==> src/rtl/counter_apb_ctrl.sv <==
// counter_apb_ctrl: APB-programmable up-counter with periodic / one-shot modes.
// Registers: CTRL 0x00, LIMIT 0x04, STATUS 0x08, COUNT 0x0C (decoded on paddr[7:0]).
// Optional feature macro: COUNTER_APB_CTRL_IRQ_EN (IE bit and registered irq).
// When the macro is undefined, irq is tied low and IE reads 0.
module counter_apb_ctrl #(
    parameter int APB_ADDR_WIDTH = 8,
    parameter int APB_DATA_WIDTH = 8,
    parameter int CNT_WIDTH      = 4
) (
    input  logic                      clk,
    input  logic                      rst,
    input  logic                      psel,
    input  logic                      penable,
    input  logic                      pwrite,
    input  logic [APB_ADDR_WIDTH-1:0] paddr,
    input  logic [APB_DATA_WIDTH-1:0] pwdata,
    output logic [APB_DATA_WIDTH-1:0] prdata,
    output logic                      pready,
    output logic                      pslverr,
    output logic [CNT_WIDTH-1:0]      cnt,
    output logic                      cout,
    output logic                      busy,
    output logic                      irq
);

    localparam logic [1:0] S_IDLE = 2'd0;
    localparam logic [1:0] S_RUN  = 2'd1;
    localparam logic [1:0] S_HOLD = 2'd2;

    localparam logic [CNT_WIDTH-1:0] LIMIT_RST = CNT_WIDTH'(9);

    logic [1:0]           state;
    logic                 en_q;
    logic                 oneshot_q;
    logic [CNT_WIDTH-1:0] limit_q;
    logic                 done_q;
    logic                 done_n;

    logic                 access;
    logic                 wr;
    logic [7:0]           addr8;
    logic                 sel_ctrl;
    logic                 sel_limit;
    logic                 sel_status;
    logic                 sel_count;
    logic                 mapped;
    logic                 ctrl_wr;
    logic                 limit_wr;
    logic                 status_wr;
    logic                 clr;
    logic                 term;
    logic                 os_term;
    logic [APB_DATA_WIDTH-1:0] rdata;
    logic                 unused_bits;

    assign access     = psel & penable;
    assign wr         = access & pwrite;
    assign addr8      = paddr[7:0];
    assign sel_ctrl   = (addr8 == 8'h00);
    assign sel_limit  = (addr8 == 8'h04);
    assign sel_status = (addr8 == 8'h08);
    assign sel_count  = (addr8 == 8'h0C);
    assign mapped     = sel_ctrl | sel_limit | sel_status | sel_count;
    assign ctrl_wr    = wr & sel_ctrl;
    assign limit_wr   = wr & sel_limit;
    assign status_wr  = wr & sel_status;
    assign clr        = ctrl_wr & pwdata[2];

    assign pready     = 1'b1;
    assign pslverr    = access & ~mapped;
    assign prdata     = (access & mapped) ? rdata : '0;

    assign term       = (cnt >= limit_q);
    // cout is gated by en_q so a RUN cycle that is already leaving for IDLE holds cnt silently
    assign cout       = (state == S_RUN) & en_q & term & ~clr;
    assign os_term    = cout & oneshot_q;
    assign busy       = (state == S_RUN);

    assign unused_bits = ^{paddr, pwdata};

    // Next DONE value: a cout in the same cycle beats write-1-to-clear
    always_comb begin
        done_n = done_q;
        if (status_wr && pwdata[0]) done_n = 1'b0;
        if (cout) done_n = 1'b1;
    end

`ifdef COUNTER_APB_CTRL_IRQ_EN
    logic ie_q;
    logic ie_n;

    assign ie_n = ctrl_wr ? pwdata[3] : ie_q;

    // IE register and registered interrupt built from next-state DONE/IE
    always_ff @(posedge clk or posedge rst) begin
        if (rst) begin
            ie_q <= 1'b0;
            irq  <= 1'b0;
        end else begin
            ie_q <= ie_n;
            irq  <= done_n & ie_n;
        end
    end
`else
    assign irq = 1'b0;
`endif

    // Read mux for mapped registers; unused bits read as 0
    always_comb begin
        rdata = '0;
        if (sel_ctrl) begin
            rdata[0] = en_q;
            rdata[1] = oneshot_q;
`ifdef COUNTER_APB_CTRL_IRQ_EN
            rdata[3] = ie_q;
`endif
        end else if (sel_limit) begin
            rdata[CNT_WIDTH-1:0] = limit_q;
        end else if (sel_status) begin
            rdata[0] = done_q;
            rdata[1] = busy;
        end else if (sel_count) begin
            rdata[CNT_WIDTH-1:0] = cnt;
        end
    end

    // Control registers; a one-shot terminal clears EN after any same-cycle write
    always_ff @(posedge clk or posedge rst) begin
        if (rst) begin
            en_q      <= 1'b0;
            oneshot_q <= 1'b0;
            limit_q   <= LIMIT_RST;
            done_q    <= 1'b0;
        end else begin
            if (ctrl_wr) begin
                en_q      <= pwdata[0];
                oneshot_q <= pwdata[1];
            end
            if (os_term) en_q <= 1'b0;
            if (limit_wr) limit_q <= pwdata[CNT_WIDTH-1:0];
            done_q <= done_n;
        end
    end

    // FSM and counter: CLR beats terminal, one-shot parks at LIMIT in HOLD
    always_ff @(posedge clk or posedge rst) begin
        if (rst) begin
            state <= S_IDLE;
            cnt   <= '0;
        end else begin
            case (state)
                S_IDLE: begin
                    if (clr) cnt <= '0;
                    if (en_q) state <= S_RUN;
                end
                S_RUN: begin
                    if (!en_q) begin
                        state <= S_IDLE;
                        if (clr) cnt <= '0;
                    end else if (clr) begin
                        cnt <= '0;
                    end else if (term) begin
                        if (oneshot_q) begin
                            cnt   <= limit_q;
                            state <= S_HOLD;
                        end else begin
                            cnt <= '0;
                        end
                    end else begin
                        cnt <= cnt + CNT_WIDTH'(1);
                    end
                end
                S_HOLD: begin
                    if (clr) begin
                        cnt   <= '0;
                        state <= pwdata[0] ? S_RUN : S_IDLE;
                    end else if (!en_q) begin
                        state <= S_IDLE;
                    end
                end
                default: state <= S_IDLE;
            endcase
        end
    end

endmodule

==> config.mk <==
export PLATFORM = asap7
export DESIGN_NAME = counter_apb_ctrl
export DESIGN_NICKNAME = d
export VERILOG_FILES = /design/src/rtl/counter_apb_ctrl.sv
export SDC_FILE = /design/constraint.sdc
export NUM_CORES = 1
export LEC_CHECK = 0
export ABC_AREA = 0
export BUFFER_PORTS_ARGS = -buffer_cell BUFx4_ASAP7_75t_R
export CORE_AREA = 3 3 8.9 9.1
export CORNER = TC
export DETAILED_ROUTE_END_ITERATION = 8
export DIE_AREA = 0 0 11.9 12.1
export PLACE_DENSITY = 0.69
export SLEW_MARGIN = 25
export SYNTH_ARGS = -nofsm -noshare
export SYNTH_HDL_FRONTEND = slang
export SYNTH_SLANG_ARGS = --single-unit
==> constraint.sdc <==
# times in ps, capacitances in fF
create_clock -name clk -period 290 [get_ports clk]
set_clock_uncertainty 10 [all_clocks]
set_input_delay 29 -clock clk [delete_from_list [all_inputs] [get_ports clk]]
set_output_delay 29 -clock clk [all_outputs]
set_load 0.5 [all_outputs]
Word level (Yosys, flattened, before mapping)
Index checks and enable logic that the tools add are counted.
{"block": "word_totals", "register_bits": 13, "in_bits": 21, "output_inout_bits": 17}
{"block": "op_classes", "add_sub_neg": 1, "n_bitwise": 17, "n_reduce_logical": 8, "n_mux": 26, "eq_ne": 10, "n_lt_le_gt_ge": 1}
{"op": "$mux W4", "count": 8}
{"op": "$mux W2", "count": 11}
{"op": "$eq A8 B4 Y1 const B", "count": 2}
{"op": "$and A1 B1 Y1", "count": 12}
{"op": "$eq A8 B3 Y1 const B", "count": 1}
{"op": "$logic_not A8 Y1", "count": 1}
{"op": "$pmux W4 S2", "count": 1}
{"op": "$ne A3 B2 Y1 const B", "count": 2}
{"op": "$ne A3 B3 Y1 const B", "count": 2}
{"op": "$pmux W2 S3", "count": 1}
{"op": "$reduce_bool A2 Y1", "count": 3}
{"op": "$mux W1", "count": 5}
{"op": "$reduce_and A5 Y1", "count": 1}
{"op": "$add A4 B1 Y4 const B", "count": 1}
{"op": "$ge A4 B4 Y1", "count": 1}
{"op": "$or A1 B1 Y1", "count": 3}
{"op": "$eq A2 B1 Y1 const B", "count": 1}
{"op": "$eq A2 B2 Y1 const B", "count": 1}
{"op": "$logic_not A2 Y1", "count": 1}
{"op": "$ne A2 B2 Y1 const B", "count": 1}
{"op": "$not A1 Y1", "count": 2}
{"op": "$reduce_or A2 Y1", "count": 1}
{"op": "$logic_and A1 B1 Y1", "count": 1}

Logic depth before layout (Yosys ltp)
{"block": "logic_depth", "depth_word": 8, "mapped_depth": 7, "mapped_depth_nobuf": 6}

Worst setup path before layout
Ideal clock, no wire load.
{"block": "synth_timing", "kind": "register -> register", "start": "register cnt[1]", "end": "register en_q", "arrival_time_ps": 245.4, "stages_incl_launch_ff": 7, "path_buffers": 0, "setup_slack_ps": 26.0, "period_less_slack_ps": 264.0, "required_time_ps": 271.5, "path_cell_list": "DFFASRHQNx1 > INVx2 > AO211x2 > AOI21x1 > OR3x1 > OR2x2 > OA211x2"}
{"block": "synth_between", "elab_chain_len": 5}
{"item": "from (decl)", "line_no": "20", "rtl": "output logic [CNT_WIDTH-1:0] cnt,"}
{"item": "from (signal assigned)", "line_no": "164", "rtl": "cnt <= limit_q;"}
{"item": "from (signal assigned)", "line_no": "170", "rtl": "cnt <= cnt + CNT_WIDTH'(1);"}
{"item": "$ge A4 B4 Y1 *", "line_no": "73", "rtl": "assign term = (cnt >= limit_q);"}
{"item": "$and A1 B1 Y1 * (2 in a row)", "line_no": "75", "rtl": "assign cout = (state == S_RUN) & en_q & term & ~clr;"}
{"item": "$and A1 B1 Y1 *", "line_no": "76", "rtl": "assign os_term = cout & oneshot_q;"}
{"item": "$mux W1 or $reduce_bool A2 Y1 (tied branches)"}
{"item": "to (signal assigned)", "line_no": "136", "rtl": "en_q <= pwdata[0];"}
{"item": "to (decl)", "line_no": "33", "rtl": "logic en_q;"}
Every way passes the cells marked *; elsewhere a longest branch is shown, timed or not.
A chain may end at the register's enable or synchronous reset.

Final worst setup path
{"block": "layout_timing", "start": "register state[0]", "end": "output port prdata[1]"}
{"block": "layout_between", "elab_chain_len": 5}
{"item": "from (decl)", "line_no": "32", "rtl": "logic [1:0] state;"}
{"item": "from (signal assigned)", "line_no": "176", "rtl": "state <= pwdata[0] ? S_RUN : S_IDLE;"}
{"item": "$eq A2 B1 Y1", "line_no": "77", "rtl": "assign busy = (state == S_RUN);"}
{"item": "$mux W2", "line_no": "119", "rtl": "end else if (sel_status) begin"}
{"item": "$mux W4", "line_no": "117", "rtl": "end else if (sel_limit) begin"}
{"item": "$mux W2", "line_no": "111", "rtl": "if (sel_ctrl) begin"}
{"item": "$mux W4", "line_no": "71", "rtl": "assign prdata = (access & mapped) ? rdata : '0;"}
{"item": "to (decl)", "line_no": "17", "rtl": "output logic [APB_DATA_WIDTH-1:0] prdata,"}
No other way between the ends.

==> summary.md <==
| Metric | Value |
|---|---|
| Status | finished clean |
| Worst-Margin Slew | 116.8 ps |
| Core Box Area | about 33 sq um |
| Setup-failing EPs final | 0 |
| Initial core utilization | 44.71% |
| IO Count | 38 |
| M2 Wirelength | 116 um |
| Placement Rows | 21 |
| Post-placement cell count | 199 |
| Ys async rst share | 100.0% |
| Gate Count Post-Synth | 116 |
| Post-route cell area | 19.79 sq um |
| Placed Area | around 19 sq um |
| Hold Path Class | primary input to flip-flop |
| Port Buffers | 27 |
| Slowest cell delay on critical path | roughly 65 ps |
| First-pass GRT wire length | 572 um |
| Post-route antenna net violation count | 0 |
| Synth warn | 1 |
| Synth unique cells | 33 |
| CTS tree | done |
| Slew HR | 63.50% |
| Register area | 4.928 sq um |
| Number of global-route vias before repair | 1184 |
| Final WS setup | 1.649 ps |
| Fillers | 187 |
| Hold_sp | pwdata[1] |
| Worst Path Required | 251 ps |
| Drt wl/cell | 1.854 um |
| Routability Congestion | 0.5132 |
| Main synth FF type | DFFASRHQNx1 |
| Clock slew at reported path FFs | between 20 and 30 ps |
| Tmin final | 288.4 ps |
| Crit path cell chain | INVx1, AND2x2, NOR2x1, AO21x1, OA222x2, NOR3x1, BUFx4f |
| Top cell type's share of synthesized area | 33.33% |
| Slack of the worst reg-to-reg path | around 20 ps |
| Multi-input logic area | 8.063 sq um |
| Ant diodes | 0 |
| Post-Syn Area | ~15 sq um |
| Synth cell count leaders | DFFASRHQNx1 (13), NAND2x1 (12), INVx1 (10), OA21x2 (8) |
| Hold path depth | 2 |
| Setup slack after placement | 15.74 ps |
| Setup crit end kind | output pin |
| Peak VDD IR | 2.885 mV |
| GRT overflow | 0 |
| Layout area overhead | 33.83% |
| Largest area contributor in the netlist | DFFASRHQNx1 |
| Layout Nets | roughly 190 |
| First-pass DRT Iterations | 2 |
| CP Class | flip-flop to output pin |
| Worst EP arrival | 249 ps |
| Post-detail-place hpwl | 329.3 um |
| 1st-iter DRT viols | 32 |
| Die H | 12.10 um |
| Syn avg cell area | roughly 0.13 sq um |
| Max Fanout on Critical Path | 3 |
| CTS root buffer | BUFx2 |
| Share of post-route cells with drive strength above 1 | between 40% and 50% |
| Global-route usage over all layers | 3.232% |
| Worst Reg-to-Reg Cells | 6 |
| WL M3 | 165 um |
| Final hold vios | 0 |
| Worst-skew pair later-pin latency | around 43 ps |
| Critical R2R Launch | cnt[2]$_DFFE_PP0P_ |
| Die width | roughly 12 um |
| Leakage | 0.01862 uW |
| DR vias | 1238 |
| Unrepaired setup endpoints after global routing | true |
| Sequential area share after synthesis | 33.33% |
| Total of max-cap violations | 0 |
| Final wirelength | between 300 and 400 um |
| Largest net degree at the start of global routing | 14 |
| Vias per cell | around 6.0 |
| Clk sinks | 13 |
| CP max-delay cell | DFFASRHQNx1 |
| Post-route setup TNS | 0 ps |
| Number of remaining DRC errors | 0 |
| Clock Path Buffers | 2 |
| Htree depth | 1 |
| CTS Buf Count | 3 |
| DR WL M4 | 54 um |
| Final cell count without fillers | 206 |
| Slew Viols, Final | 0 |
| Post-synthesis register bit count | 13 |
| Fmax | 3468 MHz |
| Period utilisation layout | 99.43% |
| Synth top area cells | DFFASRHQNx1 (33%), NAND2x1 (7.1%), OA21x2 (5.5%) |
| Die ar. | 144.0 sq um |
| Power density cells | 4743 nW/um^2 |
| Worst reg2reg endpoint | en_q$_DFFE_PP0P_ |
| Crit start category | flip-flop |
| Hold Crit Endpoint | limit_q[1]$_DFFE_PP0P_ |
| Most numerous cell in the Yosys netlist | DFFASRHQNx1 |
## area by class of cell
type	count	area share, %
clock buffer	4	1.474
inverter	14	3.537
multi-input combinational	76	40.75
sequential	13	24.91
tap	42	6.190
tie	19	4.200
timing repair buffer	38	18.94
## worst max-delay path by stage
stage	from	endpoint	slack (ps)	cells after the start
6_report	state[0]$_DFFE_PP0P_	prdata[1]	2	7
3_3_place_gp	paddr[5]	en_q$_DFFE_PP0P_	16	6
2_1_floorplan	cnt[1]$_DFFE_PP0P_	en_q$_DFFE_PP0P_	26	6
5_1_grt	state[0]$_DFFE_PP0P_	prdata[1]	-9	7
3_5_place_dp	paddr[5]	en_q$_DFFE_PP0P_	16	6
4_1_cts	state[0]$_DFFE_PP0P_	prdata[1]	0.9	7
## layout by cell type (no fill, tap or decap), drive strengths merged, types with 6 or more instances in the layout
master | Yosys | final
TIEHI | 1 | 14
NOR2 | 7 | 7
BUF | 11 | 42
AO21 | 6 | 6
OA21 | 8 | 8
NAND2 | 12 | 12
DFFASRHQN | 13 | 13
INV | 14 | 14
## flip-flops by register name (all words and copies together) (netlist names)
signal and count:
en_q 1, cnt 4, oneshot_q 1, state 2, done_q 1, limit_q 4
## worst max-delay path, delay by kind of cell, from the launching register on
kind / cells / cell delay, ps
DFF: 1 / 65
AOI/OAI and AO/OA: 2 / 54
and+or+nand+nor: 3 / 50
buffers and inverters: 2 / 35
## kinds of logic after synthesis
family | synth area share [%]
flip-flops | 33.33
other | 0.5917
AND/OR/NAND/NOR | 27.91
XOR/XNOR | 1.085
AO/OA/AOI/OAI | 25.54
buffers and inverters | 11.54
## metal layers
metal,vias to the layer above,track usage (%),part of all wire [%]
M7,-,0,0
M6,0,0,0
M5,0,2.628,12
M4,24,2.429,14
M3,79,5.718,43
M2,657,5.365,30
M1,478,-,-
## timing repair
item,in CTS,in global routing
setup buffers,1,2
endpoints found under the setup margin,2,2
pin swaps,2,0
gates resized for setup,1,1
hold endpoints to repair,0,0
hold buffers,0,0
## through the flow
stage / hold WS [ps] / utilization, % / total power [uW]
global route: 1.431 / 59.83 / 97.00
CTS: 2.730 / 59.26 / 93.47
detailed placement: 54.89 / 58.07 / 62.12
global placement: 54.08 / 58.07 / 61.90
floorplan: 25.81 / - / 54.50
finish: 2.942 / 59.83 / 93.85
## report_power, final
| part | leakage [uW] | internal [uW] | total [uW] | switching (uW) |
|---|---|---|---|---|
| Combinational | 0.0160 | 11.3 | 21.5 | 10.1 |
| Clock | 0.000273 | 14.0 | 32.6 | 18.6 |
| Sequential | 0.00229 | 39.0 | 39.8 | 0.821 |
| Total | 0.0186 | 64.3 | 93.8 | 29.6 |
Power figures use the tool's default switching activity.
